$ cat src/rtl/regfile_wb_arbiter_if.sv
// ---------------------------------------------------------------------------
// regfile_wb_arbiter_if
// Bundle of the writeback-arbiter bus signals.
//   alu_valid/alu_addr/alu_data/alu_ready : ALU writeback requester
//   mem_valid/mem_addr/mem_data/mem_ready : load writeback requester
//   we3/wa3/wd3                           : register-file write port (registered)
//   rsv_valid/rsv_addr                    : issue-stage destination reservation
//   pending                               : per-register outstanding-write mask
// Modports: slave = arbiter side, master = requester/environment side.
// ---------------------------------------------------------------------------
interface regfile_wb_arbiter_if;
   logic       alu_valid;
   logic [2:0] alu_addr;
   logic [7:0] alu_data;
   logic       alu_ready;
   logic       mem_valid;
   logic [2:0] mem_addr;
   logic [7:0] mem_data;
   logic       mem_ready;
   logic       we3;
   logic [2:0] wa3;
   logic [7:0] wd3;
   logic       rsv_valid;
   logic [2:0] rsv_addr;
   logic [7:0] pending;

   modport slave (
      input  alu_valid, alu_addr, alu_data,
      input  mem_valid, mem_addr, mem_data,
      input  rsv_valid, rsv_addr,
      output alu_ready, mem_ready,
      output we3, wa3, wd3,
      output pending
   );

   modport master (
      output alu_valid, alu_addr, alu_data,
      output mem_valid, mem_addr, mem_data,
      output rsv_valid, rsv_addr,
      input  alu_ready, mem_ready,
      input  we3, wa3, wd3,
      input  pending
   );
endinterface

$ cat src/rtl/regfile_wb_arbiter.sv
// ---------------------------------------------------------------------------
// regfile_wb_arbiter
// Round-robin arbiter between ALU and load writebacks into a single register
// file write port, with an optional reservation scoreboard.
// Ports:
//   clk : clock, rising edge
//   rst : asynchronous active-low reset
//   bus : regfile_wb_arbiter_if.slave (requesters, write port, reservations,
//         pending mask)
// Build option: define REGFILE_WB_SCOREBOARD_EN to include the reservation
// scoreboard; otherwise pending is tied to zero and rsv_* are ignored.
// ---------------------------------------------------------------------------
module regfile_wb_arbiter (
   input logic                 clk,
   input logic                 rst,
   regfile_wb_arbiter_if.slave bus
);

   // 0: ALU holds priority, 1: mem holds priority
   logic       prio_q;
   logic       alu_hs;
   logic       mem_hs;
   logic       hs;
   logic [2:0] sel_addr;
   logic [7:0] sel_data;
   logic       we3_q;
   logic [2:0] wa3_q;
   logic [7:0] wd3_q;

   // Ready depends only on valids and the pointer, never on the other ready.
   always_comb begin
      bus.alu_ready = 1'b0;
      bus.mem_ready = 1'b0;
      if (rst) begin
         bus.alu_ready = bus.alu_valid && (!bus.mem_valid || !prio_q);
         bus.mem_ready = bus.mem_valid && (!bus.alu_valid || prio_q);
      end
   end

   always_comb begin
      alu_hs   = bus.alu_valid && bus.alu_ready;
      mem_hs   = bus.mem_valid && bus.mem_ready;
      hs       = alu_hs || mem_hs;
      sel_addr = mem_hs ? bus.mem_addr : bus.alu_addr;
      sel_data = mem_hs ? bus.mem_data : bus.alu_data;
   end

   always_ff @(posedge clk or negedge rst) begin
      if (!rst) begin
         prio_q <= 1'b0;
         we3_q  <= 1'b0;
         wa3_q  <= 3'd0;
         wd3_q  <= 8'h00;
      end else begin
         // x0 writes complete the handshake but never reach the register file
         we3_q <= hs && (sel_addr != 3'd0);
         if (hs) begin
            wa3_q <= sel_addr;
            wd3_q <= sel_data;
         end
         if (alu_hs) begin
            prio_q <= 1'b1;
         end else if (mem_hs) begin
            prio_q <= 1'b0;
         end
      end
   end

   assign bus.we3 = we3_q;
   assign bus.wa3 = wa3_q;
   assign bus.wd3 = wd3_q;

`ifdef REGFILE_WB_SCOREBOARD_EN
   logic [7:0] pending_q;
   logic [7:0] pending_d;

   // Clear first, then set, so a same-register reservation on the write edge wins.
   always_comb begin
      pending_d = pending_q;
      if (hs && (sel_addr != 3'd0)) begin
         pending_d[sel_addr] = 1'b0;
      end
      if (bus.rsv_valid && (bus.rsv_addr != 3'd0)) begin
         pending_d[bus.rsv_addr] = 1'b1;
      end
      pending_d[0] = 1'b0;
   end

   always_ff @(posedge clk or negedge rst) begin
      if (!rst) begin
         pending_q <= 8'h00;
      end else begin
         pending_q <= pending_d;
      end
   end

   assign bus.pending = pending_q;
`else
   logic unused_rsv;
   assign unused_rsv  = ^{bus.rsv_valid, bus.rsv_addr};
   assign bus.pending = 8'h00;
`endif

endmodule

$ cat src/flat_wrapper.sv
// flat-port wrapper written by rule: the top's interface ports become plain ports
module regfile_wb_arbiter_flat 
  (clk, rst, bus_alu_valid, bus_alu_addr, bus_alu_data, bus_mem_valid, bus_mem_addr, bus_mem_data, bus_rsv_valid, bus_rsv_addr, bus_alu_ready, bus_mem_ready, bus_we3, bus_wa3, bus_wd3, bus_pending);
  regfile_wb_arbiter_if bus_i ();
  input logic clk;
  input logic rst;
  input wire logic [$bits(bus_i.alu_valid)-1:0] bus_alu_valid;
  input wire logic [$bits(bus_i.alu_addr)-1:0] bus_alu_addr;
  input wire logic [$bits(bus_i.alu_data)-1:0] bus_alu_data;
  input wire logic [$bits(bus_i.mem_valid)-1:0] bus_mem_valid;
  input wire logic [$bits(bus_i.mem_addr)-1:0] bus_mem_addr;
  input wire logic [$bits(bus_i.mem_data)-1:0] bus_mem_data;
  input wire logic [$bits(bus_i.rsv_valid)-1:0] bus_rsv_valid;
  input wire logic [$bits(bus_i.rsv_addr)-1:0] bus_rsv_addr;
  output wire logic [$bits(bus_i.alu_ready)-1:0] bus_alu_ready;
  output wire logic [$bits(bus_i.mem_ready)-1:0] bus_mem_ready;
  output wire logic [$bits(bus_i.we3)-1:0] bus_we3;
  output wire logic [$bits(bus_i.wa3)-1:0] bus_wa3;
  output wire logic [$bits(bus_i.wd3)-1:0] bus_wd3;
  output wire logic [$bits(bus_i.pending)-1:0] bus_pending;
  assign bus_i.alu_valid = bus_alu_valid;
  assign bus_i.alu_addr = bus_alu_addr;
  assign bus_i.alu_data = bus_alu_data;
  assign bus_i.mem_valid = bus_mem_valid;
  assign bus_i.mem_addr = bus_mem_addr;
  assign bus_i.mem_data = bus_mem_data;
  assign bus_i.rsv_valid = bus_rsv_valid;
  assign bus_i.rsv_addr = bus_rsv_addr;
  assign bus_alu_ready = bus_i.alu_ready;
  assign bus_mem_ready = bus_i.mem_ready;
  assign bus_we3 = bus_i.we3;
  assign bus_wa3 = bus_i.wa3;
  assign bus_wd3 = bus_i.wd3;
  assign bus_pending = bus_i.pending;
  regfile_wb_arbiter u_core (.clk(clk), .rst(rst), .bus(bus_i));
endmodule
$ cat config.mk
export PLATFORM = asap7
export DESIGN_NAME = regfile_wb_arbiter_flat
export DESIGN_NICKNAME = d
export VERILOG_FILES = /design/src/rtl/regfile_wb_arbiter_if.sv /design/src/rtl/regfile_wb_arbiter.sv /design/src/flat_wrapper.sv
export SDC_FILE = /design/constraint.sdc
export NUM_CORES = 1
export LEC_CHECK = 0
export BUFFER_PORTS_ARGS = -buffer_cell BUFx4_ASAP7_75t_R
export CAP_MARGIN = 25
export CORE_MARGIN = 1
export CORE_UTILIZATION = 49
export CORNER = WC
export DETAILED_ROUTE_END_ITERATION = 10
export PLACE_DENSITY = 0.86
export SYNTH_ARGS = -nofsm -noshare
export SYNTH_HDL_FRONTEND = slang
export SYNTH_SLANG_ARGS = --single-unit
$ cat constraint.sdc
# times in ps, capacitances in fF
create_clock -name clk -period 570 [get_ports clk]
set_clock_uncertainty 5 [all_clocks]
set_input_delay 28.5 -clock clk [delete_from_list [all_inputs] [get_ports clk]]
set_output_delay 28.5 -clock clk [all_outputs]
set_load 2 [all_outputs]
$ cat asap7_excerpts/config.mk
# Some lines of asap7/config.mk
# A value set with ?= is a default, which the design's own settings replace.
export DONT_USE_CELLS          = *x1p*_ASAP7* *xp*_ASAP7*
export DONT_USE_CELLS          += SDF* ICG*
export IO_PLACER_H             ?= M4
export IO_PLACER_V             ?= M5
export MIN_ROUTING_LAYER       ?= M2
export MIN_CLK_ROUTING_LAYER   ?= M4
export MAX_ROUTING_LAYER       ?= M7
$ cat asap7_excerpts/tech.lef
# Some lines of asap7/lef/asap7_tech_1x_201209.lef
LAYER M1
  TYPE ROUTING ;
  DIRECTION VERTICAL ;
  PITCH 0.036 ;
  WIDTH 0.018 ;
END M1
LAYER M2
  TYPE ROUTING ;
  DIRECTION HORIZONTAL ;
  WIDTH 0.018 ;
  PITCH 0.045 0.036 ;
END M2
LAYER M3
  TYPE ROUTING ;
  DIRECTION VERTICAL ;
  PITCH 0.036 ;
  WIDTH 0.018 ;
END M3
LAYER M4
  TYPE ROUTING ;
  DIRECTION HORIZONTAL ;
  PITCH 0.048 ;
  WIDTH 0.024 ;
END M4
LAYER M5
  TYPE ROUTING ;
  DIRECTION VERTICAL ;
  PITCH 0.048 ;
  WIDTH 0.024 ;
END M5
LAYER M6
  TYPE ROUTING ;
  DIRECTION HORIZONTAL ;
  PITCH 0.064 ;
  WIDTH 0.032 ;
END M6
LAYER M7
  TYPE ROUTING ;
  DIRECTION VERTICAL ;
  PITCH 0.064 ;
  WIDTH 0.032 ;
  TYPE ROUTING ;
  DIRECTION VERTICAL ;
END M7
# Some lines of asap7/lef/asap7sc7p5t_28_R_1x_220121a.lef
SITE asap7sc7p5t
  CLASS CORE ;
  SIZE 0.054 BY 0.270 ;
END asap7sc7p5t
$ cat asap7_excerpts/setRC.tcl
# Some lines of asap7/setRC.tcl
# kohm/um and fF/um, for estimates until the routed wires are extracted.
set_layer_rc -layer M2 -resistance 4.62311E-02 -capacitance 1.84542E-01
set_layer_rc -layer M3 -resistance 3.63251E-02 -capacitance 1.53955E-01
set_layer_rc -layer M4 -resistance 2.03083E-02 -capacitance 1.89434E-01
set_layer_rc -layer M5 -resistance 1.93005E-02 -capacitance 1.71593E-01
set_layer_rc -layer M6 -resistance 1.18619E-02 -capacitance 1.76146E-01
set_layer_rc -layer M7 -resistance 1.25311E-02 -capacitance 1.47030E-01
set_wire_rc -signal -resistance 3.23151E-02 -capacitance 1.73323E-01
set_wire_rc -clock -resistance 5.13971E-02 -capacitance 1.44549E-01
$ cat asap7_excerpts/cells.lib
/* Parts of the Liberty data used for synthesis and timing (excerpt, values as in the source). It
   holds, for a selection of cell families, the type with the most total area after synthesis (run
   1). It also covers part of the worst setup path after synthesis (run 1). Delay tables are given
   for some arcs of that path, cut to the rows and columns near its slews and loads. Of an arc's
   conditions, only those that set its delay on the path are kept. The other tables are samples, cut
   to their first index points. Units and nominal conditions, the same in each file, are given once.
   Everything else is left out. */
/* asap7/lib/NLDM/asap7sc7p5t_AO_RVT_SS_nldm_211120.lib.gz */
library (asap7sc7p5t_AO_RVT_SS_nldm_211120) {
  delay_model : table_lookup;
  capacitive_load_unit (1,ff);
  leakage_power_unit : "1pW";
  time_unit : "1ps";
  voltage_unit : "1V";
  nom_temperature : 100;
  nom_voltage : 0.63;
  operating_conditions (PVT_0P63V_100C) {
    process : 1;
    temperature : 100;
    voltage : 0.63;
  }
  lu_table_template (delay_template_7x7_x1) {
    variable_1 : input_net_transition;
    variable_2 : total_output_net_capacitance;
  }
  cell (AO21x1_ASAP7_75t_R) {
    area : 0.08748;
    leakage_power () {
      value : 1595.57;
    }
    pin (Y) {
      direction : output;
      function : "(A1 * A2) + (B)";
      timing () {
        related_pin : "B";
        timing_sense : positive_unate;
        timing_type : combinational;
        when : "(!A1 * A2)";
        cell_rise (delay_template_7x7_x1) {
          index_1 ("10, 20, 40");
          index_2 ("0.72, 1.44");
          values ( \
            "21.4816, 26.4092", \
            "25.0036, 29.9268", \
            "30.6768, 35.6699" \
          );
        }
      }
    }
    pin (A1) {
      direction : input;
      capacitance : 0.514506;
    }
    pin (A2) {
      direction : input;
      capacitance : 0.528252;
    }
    pin (B) {
      direction : input;
      capacitance : 0.529141;
    }
  }
}
/* asap7/lib/NLDM/asap7sc7p5t_INVBUF_RVT_SS_nldm_220122.lib.gz */
library (asap7sc7p5t_INVBUF_RVT_SS_nldm_211120) {
  lu_table_template (delay_template_7x7_x1) {
    variable_1 : input_net_transition;
    variable_2 : total_output_net_capacitance;
  }
  cell (BUFx2_ASAP7_75t_R) {
    area : 0.0729;
    pin (Y) {
      direction : output;
      function : "A";
      timing () {
        related_pin : "A";
        timing_sense : positive_unate;
        timing_type : combinational;
        cell_rise (delay_template_7x7_x1) {
          index_1 ("10, 20, 40");
          index_2 ("2.88, 5.76, 11.52");
          values ( \
            "31.6256, 41.1868, 59.9505", \
            "35.1704, 44.8399, 63.53", \
            "41.9959, 51.6744, 70.2806" \
          );
        }
      }
    }
    pin (A) {
      direction : input;
      capacitance : 0.5065;
    }
  }
}
/* asap7/lib/NLDM/asap7sc7p5t_OA_RVT_SS_nldm_211120.lib.gz */
library (asap7sc7p5t_OA_RVT_SS_nldm_211120) {
  lu_table_template (delay_template_7x7_x1) {
    variable_1 : input_net_transition;
    variable_2 : total_output_net_capacitance;
  }
  power_lut_template (power_template_7x7_x1) {
    variable_1 : input_transition_time;
    variable_2 : total_output_net_capacitance;
  }
  cell (OA21x2_ASAP7_75t_R) {
    area : 0.10206;
    leakage_power () {
      value : 2495.68;
    }
    pin (Y) {
      direction : output;
      function : "(A1 * B) + (A2 * B)";
      timing () {
        related_pin : "A2";
        timing_sense : positive_unate;
        timing_type : combinational;
        cell_rise (delay_template_7x7_x1) {
          index_1 ("10, 20, 40");
          index_2 ("1.44, 2.88, 5.76");
          values ( \
            "31.1378, 36.9426, 47.0642", \
            "34.4244, 40.1702, 50.2731", \
            "40.7443, 46.4653, 56.5357" \
          );
        }
      }
      internal_power () {
        related_pin : "B";
        when : "(!A1 * A2)";
        rise_power (power_template_7x7_x1) {
          index_1 ("5, 10, 20");
          index_2 ("1.44, 2.88, 5.76");
          values ( \
            "0.137654, 0.143701, 0.149335", \
            "0.135728, 0.141562, 0.147293", \
            "0.132475, 0.137758, 0.143481" \
          );
        }
      }
    }
    pin (A1) {
      direction : input;
      capacitance : 0.513005;
    }
    pin (A2) {
      direction : input;
      capacitance : 0.542924;
    }
    pin (B) {
      direction : input;
      capacitance : 0.531608;
    }
  }
}
/* asap7/lib/NLDM/asap7sc7p5t_SEQ_RVT_SS_nldm_220123.lib */
library (asap7sc7p5t_SEQ_RVT_SS_nldm_220123) {
  lu_table_template (delay_template_7x7) {
    variable_1 : input_net_transition;
    variable_2 : total_output_net_capacitance;
  }
  power_lut_template (passive_power_template_7x1) {
    variable_1 : input_transition_time;
  }
  cell (DFFASRHQNx1_ASAP7_75t_R) {
    area : 0.37908;
    leakage_power () {
      value : 4004.39;
    }
    pin (QN) {
      direction : output;
      function : "IQN";
      timing () {
        related_pin : "CLK";
        timing_sense : non_unate;
        timing_type : rising_edge;
        cell_fall (delay_template_7x7) {
          index_1 ("5, 10, 20");
          index_2 ("0.72, 1.44, 2.88");
          values ( \
            "80.3453, 89.6984, 103.894", \
            "82.1774, 91.5516, 105.75", \
            "85.879, 95.2297, 109.433" \
          );
        }
      }
    }
    pin (CLK) {
      direction : input;
      capacitance : 0.433982;
      internal_power () {
        when : "(!D * !RESETN * !SETN * !QN)";
        rise_power (passive_power_template_7x1) {
          index_1 ("5, 10, 20");
          values ( \
            "0.212268, 0.210696, 0.208206" \
          );
        }
      }
    }
    pin (D) {
      direction : input;
      capacitance : 0.527811;
    }
    pin (RESETN) {
      direction : input;
      capacitance : 0.704025;
    }
    pin (SETN) {
      direction : input;
      capacitance : 1.02641;
    }
    ff (IQN,IQNN) {
      clear : "!SETN";
      clocked_on : "CLK";
      next_state : "!D";
      preset : "!RESETN";
    }
  }
}
/* asap7/lib/NLDM/asap7sc7p5t_SIMPLE_RVT_SS_nldm_211120.lib.gz */
library (asap7sc7p5t_SIMPLE_RVT_SS_nldm_211120) {
  lu_table_template (delay_template_7x7_x1) {
    variable_1 : input_net_transition;
    variable_2 : total_output_net_capacitance;
  }
  cell (AND3x1_ASAP7_75t_R) {
    area : 0.08748;
    leakage_power () {
      value : 1507.8;
    }
    pin (Y) {
      direction : output;
      function : "(A * B * C)";
      timing () {
        related_pin : "B";
        timing_sense : positive_unate;
        timing_type : combinational;
        cell_rise (delay_template_7x7_x1) {
          index_1 ("40, 80");
          index_2 ("0.72, 1.44");
          values ( \
            "42.0792, 47.922", \
            "49.7232, 55.8127" \
          );
        }
      }
    }
    pin (A) {
      direction : input;
      capacitance : 0.548668;
    }
    pin (B) {
      direction : input;
      capacitance : 0.511133;
    }
    pin (C) {
      direction : input;
      capacitance : 0.510343;
    }
  }
  cell (NAND2x2_ASAP7_75t_R) {
    area : 0.1458;
    pin (Y) {
      direction : output;
      function : "(!A) + (!B)";
      timing () {
        related_pin : "A";
        timing_sense : negative_unate;
        timing_type : combinational;
        cell_rise (delay_template_7x7_x1) {
          index_1 ("40, 80, 160");
          index_2 ("1.44, 2.88");
          values ( \
            "26.9107, 32.4294", \
            "36.1558, 43.7543", \
            "49.1824, 59.5327" \
          );
        }
      }
    }
    pin (A) {
      direction : input;
      capacitance : 1.79122;
    }
    pin (B) {
      direction : input;
      capacitance : 1.91095;
    }
  }
}
### Word-level counts from Yosys, hierarchy flattened

Index checks and enable logic that the tools add are counted.

| cells by class | value |
|---|---|
| add/sub/neg operators | 0 |
| multipliers | 0 |
| div/mod/pow operators | 0 |
| order comparisons | 0 |
| equal/unequal tests | 0 |
| shift operators | 0 |
| multiplexer cells | 6 |
| bitwise operators | 0 |
| reductions and logical operators | 13 |

Operators with widths:

| operator | number |
|---|---|
| $mux 8 | 1 |
| $logic_and 1x1->1 | 5 |
| $mux 1 | 4 |
| $logic_not 1->1 | 3 |
| $logic_or 1x1->1 | 3 |
| $mux 3 | 1 |
| $reduce_bool 3->1 | 1 |
| $reduce_bool 2->1 | 1 |

| storage, ports and cells | value |
|---|---|
| register bits after elaboration | 13 |
| bits in latches | 0 |
| RAM bits | 0 |
| bits in read-only memories | 0 |
| bits of input ports | 30 |
| output and inout bits | 22 |
| memories | 0 |

### Longest topological paths before layout

Gate-level depths: netlist (run 1).

| logic depth | value |
|---|---|
| word-level depth | 8 |
| gate-level depth with buffers | 6 |

### Worst setup path after synthesis (run 1)

OpenSTA, ideal clock, no wires.

| timing | value |
|---|---|
| path type | register to register |
| start | reg u_core.prio_q |
| end | reg u_core.wa3_q[1] (netlist: u_core.bus.wa3[1]) |
| arrival time | 274.9 ps |
| path slack | 256.0 ps |
| stages on the path, launching flop included | 6 |
| buffers on the path | 1 |
| clock period less this slack | 314.0 ps |
| cells stage by stage | DFFASRHQNx1 NAND2x2 BUFx2 AND3x1 AO21x1 OA21x2 |

| between the ends | value |
|---|---|
| cells in the longest elaborated chain, start to end | 6 |

RTL lines:

| item | line | RTL |
|---|---|---|
| start: declaration | regfile_wb_arbiter.sv:20 | `logic prio_q;` |
| start signal: assignment | regfile_wb_arbiter.sv:50 | `prio_q <= 1'b0;` |
| start signal: assignment | regfile_wb_arbiter.sv:62 | `prio_q <= 1'b1;` |
| start signal: assignment | regfile_wb_arbiter.sv:64 | `prio_q <= 1'b0;` |
| $logic_not 1->1 | regfile_wb_arbiter.sv:35 | `bus.alu_ready = bus.alu_valid && (!bus.mem_valid \|\| !prio_q);` |
| $logic_or 1x1->1 | regfile_wb_arbiter.sv:35 |  |
| $logic_and 1x1->1 | regfile_wb_arbiter.sv:35 |  |
| $mux 1 | regfile_wb_arbiter.sv:34 | `if (rst) begin` |
| $logic_and 1x1->1 | regfile_wb_arbiter.sv:41 | `alu_hs = bus.alu_valid && bus.alu_ready;` |
| $logic_or 1x1->1 | regfile_wb_arbiter.sv:43 | `hs = alu_hs \|\| mem_hs;` |
| end signal: assignment | regfile_wb_arbiter.sv:58 | `wa3_q <= sel_addr;` |
| end: declaration | regfile_wb_arbiter.sv:27 | `logic [2:0] wa3_q;` |

Parallel ways exist; a longest one is shown, timed or not.
A chain may end at the register's enable or synchronous reset.

### Final worst setup path (run 1)

| timing | value |
|---|---|
| start | reg u_core.prio_q |
| end | out bus_mem_ready |

| between the ends | value |
|---|---|
| cells in the longest elaborated chain, start to end | 3 |

RTL lines:

| item | line | RTL |
|---|---|---|
| $logic_or 1x1->1 | regfile_wb_arbiter.sv:36 | `bus.mem_ready = bus.mem_valid && (!bus.alu_valid \|\| prio_q);` |
| $logic_and 1x1->1 | regfile_wb_arbiter.sv:36 |  |
| $mux 1 | regfile_wb_arbiter.sv:34 |  |
| end: declaration | flat_wrapper.sv:16 | `output wire logic [$bits(bus_i.mem_ready)-1:0] bus_mem_ready;` |

Every way passes these cells.

### Cells and area after synthesis (run 1), for the excerpt's cell types

Instances and area:

| cell type | number | area (um2) |
|---|---|---|
| DFFASRHQNx1 | 13 | 4.928 |
| OA21x2 | 11 | 1.123 |
| AND3x1 | 11 | 0.962 |
| AO21x1 | 11 | 0.962 |
| BUFx2 | 13 | 0.948 |
| NAND2x2 | 2 | 0.292 |
| other types (12) | 37 | 2.697 |
| total | 98 | 11.912 |

### Worst setup path after synthesis (run 1), arc by arc

OpenSTA, ideal clock, no wires.

| start of the path | value |
|---|---|
| path type | register to register |
| launch clock arrival | 0.0 ps |

Arc by arc:

| cell type | timing arc | edge in and out | slew at the input (ps) | load capacitance (fF) | arc delay (ps) | arrival at the output (ps) |
|---|---|---|---|---|---|---|
| DFFASRHQNx1 | CLK->QN | rise->fall | 0.0 | 2.31 | 96.4 | 96.4 |
| NAND2x2 | A->Y | fall->rise | 54.1 | 2.73 | 35.7 | 132.1 |
| BUFx2 | A->Y | rise->rise | 39.5 | 5.11 | 49.3 | 181.5 |
| AND3x1 | B->Y | rise->rise | 42.1 | 0.53 | 40.9 | 222.4 |
| AO21x1 | B->Y | rise->rise | 18.1 | 0.54 | 23.1 | 245.5 |
| OA21x2 | A2->Y | rise->rise | 15.9 | 0.53 | 29.4 | 274.9 |

| end of the path | value |
|---|---|
| arrival time | 274.9 ps |
| required time | 530.9 ps |
| path slack | 256.0 ps |

==> flow_metrics.tcl, run 1 <==
set metrics [dict create \
    synthArstFlopShare_pct 100 \
    ff2ff_path_depth 5 \
    reg2reg_from "u_core.prio_q" \
    synth_cell_types 18 \
    power.density_nw_per_um2 3640 \
    drive_gt1_share_pct 41.2 \
    place_ws_ps 246 \
    grt_pass1_vias 1026 \
    seq_area_frac_synth_pct 41.4 \
    io_pins 52 \
    num_rows 17 \
    placedCellCount 176 \
    worstSetupEndpoint "bus_mem_ready" \
    p_leak_nw 166 \
    grt_max_degree 23 \
    cts_tree "done" \
    m2_length_um 78 \
    syn_area_per_cell_um2 0.122 \
    setup_ws_ps 200 \
    rr_endpoint "u_core.bus.we3" \
    gp_congestion 0.489 \
    synthesis.area_um2 11.9 \
    place_area_um2 16.7 \
    finalCoreUtilization_pct 76.7 \
    finalNonFillerCells 182 \
    ir_worst_vdd_mv 1.51 \
    synthTopCellsByArea "DFFASRHQNx1, OA21x2, AND3x1, AO21x1, NAND2x1" \
    crit_fanout 12 \
    crit_type "reg -> out" \
    cts_buffers 3 \
    n_antenna_cell 0 \
    rsz0062_at_grt "no" \
    wire_per_inst_um 1.41 \
    die-area_um2 48.0 \
    synth_area_leader_cell "DFFASRHQNx1" \
    fmax_ghz 2.70 \
    grtUsageTotal_pct 6.80 \
    root_buffer "BUFx2" \
    vias 990 \
    dr_wl_m3_um 123 \
    nNetsFinal 179 \
    synth.most_common_cell "INVx1" \
    min_period_ps 370 \
    design_area_um2 17.1 \
    synth-seq-cells 13 \
    r2r_setup_slack_ps 245 \
    htree_num_levels 1 \
    syn_to_final_growth_pct 43.7 \
    drt_iter0_markers 27 \
    outcome "complete, no violations" \
    synthCells 98 \
    core_area_um2 22.3 \
    drv_cap 0 \
    yosys_warnings 1 \
    postCtsResizedCells 0 \
    synth_common_cells "INVx1, BUFx2, DFFASRHQNx1" \
    hpwl_um 203 \
    period_share_pct 65.0 \
    slew_viol_final 0 \
    top_layer_used "M5" \
    slew_headroom_pct 15.3 \
    synth_top_area_share_pct 41.4 \
    drt-total-wl_um 257 \
    first_pass_iters 2 \
    overflow 0 \
    cts_hold_buf 2 \
    wl_m4_um 24 \
    finalSetupTns_ps 0 \
    ys.flop_type "DFFASRHQNx1" \
    cp-end-kind "primary output" \
    initial_core_util_pct 53.4 \
    grt_pass1_wl_um 422 \
    cts_buffer_depth 2 \
    hp-class "in -> reg" \
    cp.arrival_ps 337 \
    clk_pin_slew_ps 36 \
    post_cts.repair.setup_buffers 0 \
    drc 0 \
    cp.required_ps 537 \
    tightest_slew_ps 271 \
    critPathLaunch "u_core.prio_q" \
    cts_sinks 13 \
    setup_violations 0 \
    hold_viol 0 \
    die_x_um 6.93 \
    fp.dieH_um 6.93 \
    clk_latency_ps 61 \
    start_kind "register" \
    port_buffers 39 \
    via_per_inst 5.44 \
    antenna_left 0 \
]
[critical path, cell delays in order (launching register included)]
cell	delay, ps
DFFASRHQNx1	112
NAND2x2	59
NAND2x2	46
INVx3	18
BUFx4	38
[cell usage in the layout, fill, tap and decap left out, types with 2 or more instances in the layout]
cell	n
TIELOx1	8
OR3x1	2
INVx1	15
NAND2x1	11
AND3x1	11
NAND2x2	2
DFFASRHQNx1	13
BUFx4	39
AO21x1	11
TIEHIx1	13
OA21x2	11
BUFx2	6
[worst min path at each step]
stage                  startpoint           endpoint  slack, ps  depth (start not counted)
floorplan                     rst  u_core.bus.wa3[0]         -5                          0
global placement              rst      u_core.prio_q         38                          1
detailed placement            rst      u_core.prio_q         39                          1
CTS                 bus_mem_valid      u_core.prio_q         20                          3
global route        bus_mem_valid      u_core.prio_q         18                          3
finish              bus_mem_valid      u_core.prio_q         21                          3
[routing by layer]
layer  global-route usage (%)  vias to the layer above
M1                          -                      385
M2                       11.9                      490
M3                       13.4                       78
M4                       2.92                       37
M5                       5.34                        0
M6                          0                        0
M7                          0                        -
[power by group]
part	switching (mW)	internal (mW)	total, mW
combinational	0.0110	0.0143	0.0254
clock	0.00687	0.00553	0.0124
sequential	0.00222	0.0223	0.0245
total	0.0200	0.0421	0.0623
[final cells by class]
class	count	area, µm²
fill	129	5.19
multi-input combinational	53	5.13
sequential	13	4.93
timing repair buffer	41	4.13
tap	34	0.991
tie	21	0.919
inverter	16	0.729
clock buffer	4	0.292
[kinds of logic after synthesis]
logic type | after synthesis | share of synthesized area [%]
buffers and inverters | 30 | 14.8
and+or+nand+nor | 27 | 21.3
AOI/OAI and AO/OA | 26 | 21.8
DFF | 13 | 41.4
other | 2 | 0.734
[stage by stage]
step                      power (mW)  hold slack [ps]
after global placement        0.0498             38.5
final                         0.0623             21.4
after CTS                     0.0625             19.9
after global routing          0.0645             17.8
after floorplan               0.0406            -4.75
after detailed placement      0.0502             39.0
[registers in the layout (all words and copies together) (netlist names)]
register	count
u_core.bus.wd3	8
u_core.bus.wa3	3
u_core.bus.we3	1
u_core.prio_q	1
No activity file was read; power rests on OpenSTA's default activity.
==> run 2, diff against run 1 <==
--- a/config.mk
+++ b/config.mk
@@ -8,10 +8,10 @@
 export BUFFER_PORTS_ARGS = -buffer_cell BUFx4_ASAP7_75t_R
 export CAP_MARGIN = 25
 export CORE_MARGIN = 1
-export CORE_UTILIZATION = 49
+export CORE_UTILIZATION = 45
 export CORNER = WC
 export DETAILED_ROUTE_END_ITERATION = 10
-export PLACE_DENSITY = 0.86
+export PLACE_DENSITY = 0.8
 export SYNTH_ARGS = -nofsm -noshare
 export SYNTH_HDL_FRONTEND = slang
 export SYNTH_SLANG_ARGS = --single-unit
==> constraint.sdc (replaced) <==
# times in ps, capacitances in fF
create_clock -name clk -period 360 [get_ports clk]
set_clock_uncertainty 5 [all_clocks]
set_input_delay 18 -clock clk [delete_from_list [all_inputs] [get_ports clk]]
set_output_delay 18 -clock clk [all_outputs]
set_load 2 [all_outputs]
==> run 2 against run 1 <==
Effect of this change:
- first-iteration DRC count increased by 74%
- sequential share of layout area decreased by 0.79 points
- global-route usage fell by 0.62 points
- register-to-register slack got worse by 210 ps
- worst hold slack worse by 11 ps
- routed wire length shrank 3.9%
- flip-flop and latch count did not move
- critical path depth stayed put
- core utilization is 5.4 points lower
- critical path type unchanged
==> flow_metrics.tcl, run 2 (synthesized netlist as in run 1, its figures left out) <==
set metrics [dict create \
    tightest_slew_ps 127 \
    crit_type "reg -> out" \
    drt-total-wl_um 247 \
    critPathTopFamily "flip-flops" \
    rr_endpoint "u_core.bus.wd3[1]" \
    most-common-layout-cells "BUFx4, INVx1, DFFASRHQNx1, TIEHIx1" \
    largest_reg_flops 8 \
    period_share_pct 93.1 \
    vias 991 \
    finalPower_mw 0.107 \
    hold_start "bus_mem_valid" \
    cts_tree "done" \
    hold-path-endpoint "u_core.prio_q" \
    critPathBufInv 2 \
    nNetsFinal 182 \
    grt_pass1_vias 1029 \
    ff2ff_path_depth 5 \
    slew_headroom_pct 60.3 \
    wl_m4_um 26 \
    fmax_ghz 2.98 \
    die-area_um2 51.0 \
    crit_chain "NAND2x2 -> NAND2x2 -> INVx3 -> BUFx4" \
    finalSetupTns_ps 0 \
    n_antenna_cell 0 \
    grt_max_degree 15 \
    crit_fanout 12 \
    initial_core_util_pct 48.3 \
    rsz0062_at_grt "no" \
    clk_pin_slew_ps 39 \
    cp.required_ps 337 \
    clk_latency_ps 62 \
    die_x_um 7.14 \
    syn_to_final_growth_pct 47.7 \
    wire_per_inst_um 1.32 \
    drt_iter0_markers 47 \
    setup_violations 0 \
    drc 0 \
    overflow 0 \
    drv_cap 0 \
    final_common_cell "BUFx4" \
    via_per_inst 5.30 \
    gp_congestion 0.480 \
    hold_depth 3 \
    htree_num_levels 1 \
    cp.arrival_ps 312 \
    grt_pass1_wl_um 396 \
    power.density_nw_per_um2 6060 \
    root_buffer "BUFx2" \
    antenna_left 0 \
    grtUsageTotal_pct 6.18 \
    cts_buffer_depth 2 \
    dr_wl_m3_um 123 \
    crit_top_cell "NAND2x2" \
    cp-end-kind "primary output" \
    hp-class "in -> reg" \
    core_area_um2 24.7 \
    slew_viol_final 0 \
    start_kind "register" \
    p_leak_nw 174 \
    ir_worst_vdd_mv 2.92 \
    min_period_ps 335 \
    cp_slowest_cell "DFFASRHQNx1" \
    r2r_setup_slack_ps 32 \
    cts_buffers 3 \
    critPathMaxStageDelay_ps 108 \
    io_pins 52 \
    reg2reg_from "u_core.prio_q" \
    hpwl_um 201 \
    outcome "complete, no violations" \
    num_rows 18 \
    postCtsResizedCells 0 \
    cts_sinks 13 \
    first_pass_iters 2 \
    port_buffers 39 \
    hold_viol 0 \
    fp.dieH_um 7.14 \
    drive_gt1_share_pct 42.4 \
    m2_length_um 66 \
]
[run 2: worst register-to-register path, delay by kind of cell (launching register included)]
| family | cells | stage delay, ps |
|---|---|---|
| buffers and inverters | 1 | 46 |
| AND/OR/NAND/NOR | 2 | 80 |
| flip-flops | 1 | 115 |
| AO/OA/AOI/OAI | 2 | 54 |
[run 2: metrics by stage]
step                      instances  utilization [%]  area (µm²)  hold slack (ps)  worst slack [ps]
after floorplan                 117                -        12.7            -15.2              46.0
after global placement          179             68.4        16.9             27.8              43.8
after detailed placement        179             68.4        16.9             28.4              40.3
after CTS                       185             70.7        17.5             7.45              2.00
after global routing            187             71.3        17.6             7.57              10.2
final                           187             71.3        17.6             10.1              24.8
[run 2: cell type report]
class                   instances  area [µm²]
flip-flops and latches         13        4.93
fillers                       154        7.07
multi-input cells              53        5.13
repair buffers                 44        4.42
well taps                      36        1.05
tie cells                      21       0.919
clock buffers                   4       0.423
inverters                      16       0.729
[run 2: layer usage]
metal  global-route usage (%)  vias to the layer above  part of all wire [%]
M7                          0                        -                     0
M6                          0                        0                     0
M5                       5.92                        0                    13
M4                       2.56                       34                    11
M3                       12.5                       64                    50
M2                       9.71                      502                    27
M1                          -                      391                     -
[run 2: how the worst max path moves through the flow]
stage                  startpoint           endpoint  slack [ps]  depth (start not counted)
finish              u_core.prio_q      bus_mem_ready          25                          4
global route        u_core.prio_q      bus_alu_ready          10                          4
CTS                 u_core.prio_q      bus_mem_ready           2                          4
detailed placement  u_core.prio_q     u_core.bus.we3          40                          5
global placement    u_core.prio_q     u_core.bus.we3          44                          5
floorplan           u_core.prio_q  u_core.bus.wa3[1]          46                          5
[run 2: timing repair]
item                                   4_1_cts  5_1_grt
setup buffers                                0        2
setup endpoints to repair                    0        1
hold buffers                                 2        0
endpoints found under the hold margin       13        0
[run 2: where the power goes]
group	switching (mW)	internal, mW
combinational	0.0175	0.0233
sequential	0.00343	0.0353
clock	0.0112	0.0157
total	0.0321	0.0743
==> run 3, diff against run 2 <==
--- a/config.mk
+++ b/config.mk
@@ -5,13 +5,13 @@
 export SDC_FILE = /design/constraint.sdc
 export NUM_CORES = 1
 export LEC_CHECK = 0
-export BUFFER_PORTS_ARGS = -buffer_cell BUFx4_ASAP7_75t_R
 export CAP_MARGIN = 25
 export CORE_MARGIN = 1
-export CORE_UTILIZATION = 45
+export CORE_UTILIZATION = 55
 export CORNER = WC
 export DETAILED_ROUTE_END_ITERATION = 10
-export PLACE_DENSITY = 0.8
+export DONT_BUFFER_PORTS = 1
+export PLACE_DENSITY = 0.73
 export SYNTH_ARGS = -nofsm -noshare
 export SYNTH_HDL_FRONTEND = slang
 export SYNTH_SLANG_ARGS = --single-unit
==> run 3 against run 2 <==
Effect of this change:
- combinational power down 25%
- first-iteration DRC count down 87%
- register-to-register slack worse by 21 ps
- fmax down 3.9%
- final cell count down 9.6%
- flip-flop and latch count unchanged
- largest power group is now registers
==> flow_metrics.tcl, run 3 (synthesized netlist as in run 1, its figures left out) <==
set metrics [dict create \
    outcome "complete, no violations" \
    grtUsageTotal_pct 7.14 \
    io_pins 52 \
    cp-end-kind "register" \
    ff2ff_path_depth 5 \
    fp.dieH_um 6.65 \
    cp.arrival_ps 405 \
    cp.required_ps 416 \
    antenna_left 0 \
    power.density_nw_per_um2 5860 \
    root_buffer "BUFx2" \
    critPathTopFamily "simple AND/OR/NAND/NOR gates" \
    vias 943 \
    start_kind "register" \
    hold_start "bus_alu_addr[2]" \
    tightest_slew_ps 124 \
    slew_headroom_pct 61.1 \
    core_area_um2 19.8 \
    n_antenna_cell 0 \
    post_cts.repair.setup_buffers 0 \
    p_leak_nw 129 \
    gp_congestion 0.490 \
    rr_endpoint "u_core.bus.we3" \
    via_per_inst 5.58 \
    min_period_ps 349 \
    period_share_pct 96.9 \
    finalCoreUtilization_pct 76.6 \
    cts_buffers 3 \
    clk_latency_ps 62 \
    crit_top_cell "NAND2x2" \
    num-fill-cells 110 \
    setup_ws_ps 11.3 \
    drive_gt1_share_pct 36.5 \
    hold_depth 2 \
    rsz0062_at_grt "no" \
    crit_type "reg -> reg" \
    overflow 0 \
    ir_worst_vdd_mv 2.24 \
    first_pass_iters 4 \
    grt_pass1_vias 968 \
    hold-path-endpoint "u_core.bus.we3" \
    largest_reg_flops 8 \
    clk_pin_slew_ps 38 \
    drt-total-wl_um 258 \
    setup_violations 0 \
    cts_buffer_depth 2 \
    die-area_um2 44.3 \
    htree_num_levels 1 \
    hp-class "in -> reg" \
    slew_viol_final 0 \
    initial_core_util_pct 60.1 \
    r2r_setup_slack_ps 11 \
    nNetsFinal 168 \
    wire_per_inst_um 1.53 \
    drt_iter0_markers 6 \
    grt_pass1_wl_um 389 \
    cts_sinks 13 \
    port_buffers 0 \
    hpwl_um 170 \
    cp_slowest_cell "DFFASRHQNx1" \
    most-common-layout-cells "BUFx2, INVx1, DFFASRHQNx1, TIEHIx1" \
    drv_cap 0 \
    place_ws_ps 29.5 \
    grt_max_degree 15 \
    critPathBufInv 1 \
    fmax_ghz 2.87 \
    hold_viol 0 \
    drc 0 \
    die_x_um 6.65 \
    cts_tree "done" \
    crit_chain "NAND2x2 -> NAND2x2 -> OR3x1 -> BUFx2 -> AO32x1" \
    reg2reg_from "u_core.prio_q" \
    finalPower_mw 0.0890 \
    finalSetupTns_ps 0 \
    final_common_cell "BUFx2" \
    critPathMaxStageDelay_ps 113 \
    syn_to_final_growth_pct 27.5 \
    crit_fanout 12 \
    num_rows 16 \
]
run 3: cell types whose count changed in the layout (fill, tap and decap cells not counted):
cell,delta
BUFx4,-39
BUFx2,+26
BUFx10,-1
run 3: stage by stage:
stage / hold WS, ps / cell area, µm² / std cells
CTS: 0.219 / 14.6 / 161
global placement: -14.8 / 12.8 / 136
floorplan: -15.2 / 12.7 / 117
detailed placement: -14.9 / 12.8 / 136
finish: 4.67 / 15.2 / 169
global route: 1.77 / 15.2 / 169
run 3: worst max path at each step:
stage	startpoint	to	slack, ps	cells past startpoint
after floorplan	u_core.prio_q	u_core.bus.wa3[1]	46	5
after global placement	u_core.prio_q	u_core.bus.we3	35	5
after detailed placement	u_core.prio_q	u_core.bus.we3	29	5
after CTS	u_core.prio_q	u_core.bus.we3	15	5
after global routing	u_core.prio_q	u_core.bus.we3	3	5
final	u_core.prio_q	u_core.bus.we3	11	5
run 3: where the power goes:
group          switching (mW)  total, mW  internal, mW  leakage [nW]
Clock                  0.0109     0.0196       0.00876          3.77
Sequential            0.00342     0.0388        0.0353          33.6
Combinational          0.0161     0.0306        0.0144          91.4
run 3: cell type report:
class / instances / area, µm² / share of cell area, %
clock buffers: 4 / 0.292 / 1.92
inverters: 16 / 0.729 / 4.80
multi-input cells: 53 / 5.13 / 33.8
flip-flops and latches: 13 / 4.93 / 32.4
well taps: 32 / 0.933 / 6.14
tie cells: 21 / 0.919 / 6.05
repair buffers: 30 / 2.26 / 14.9
run 3: timing repair:
action,in CTS,in global routing
gates resized for setup,0,0
hold endpoints to repair,26,8
hold buffers,21,8
endpoints found under the setup margin,0,0
run 3: routing by layer:
metal | track usage, % | wire length, µm | vias up
M7 | 0 | 0 | -
M4 | 4.17 | 33 | 28
M5 | 6.16 | 32 | 0
M1 | - | - | 363
M3 | 13.6 | 119 | 80
M6 | 0 | 0 | 0
M2 | 11.7 | 73 | 472
run 3: worst reg2reg max path, delay by kind of cell (launching register included):
kind                   cells  stage delay, ps
AO/OA/AOI/OAI              1              43
AND/OR/NAND/NOR            3             158
buffers and inverters      1              30
flip-flops                 1             113
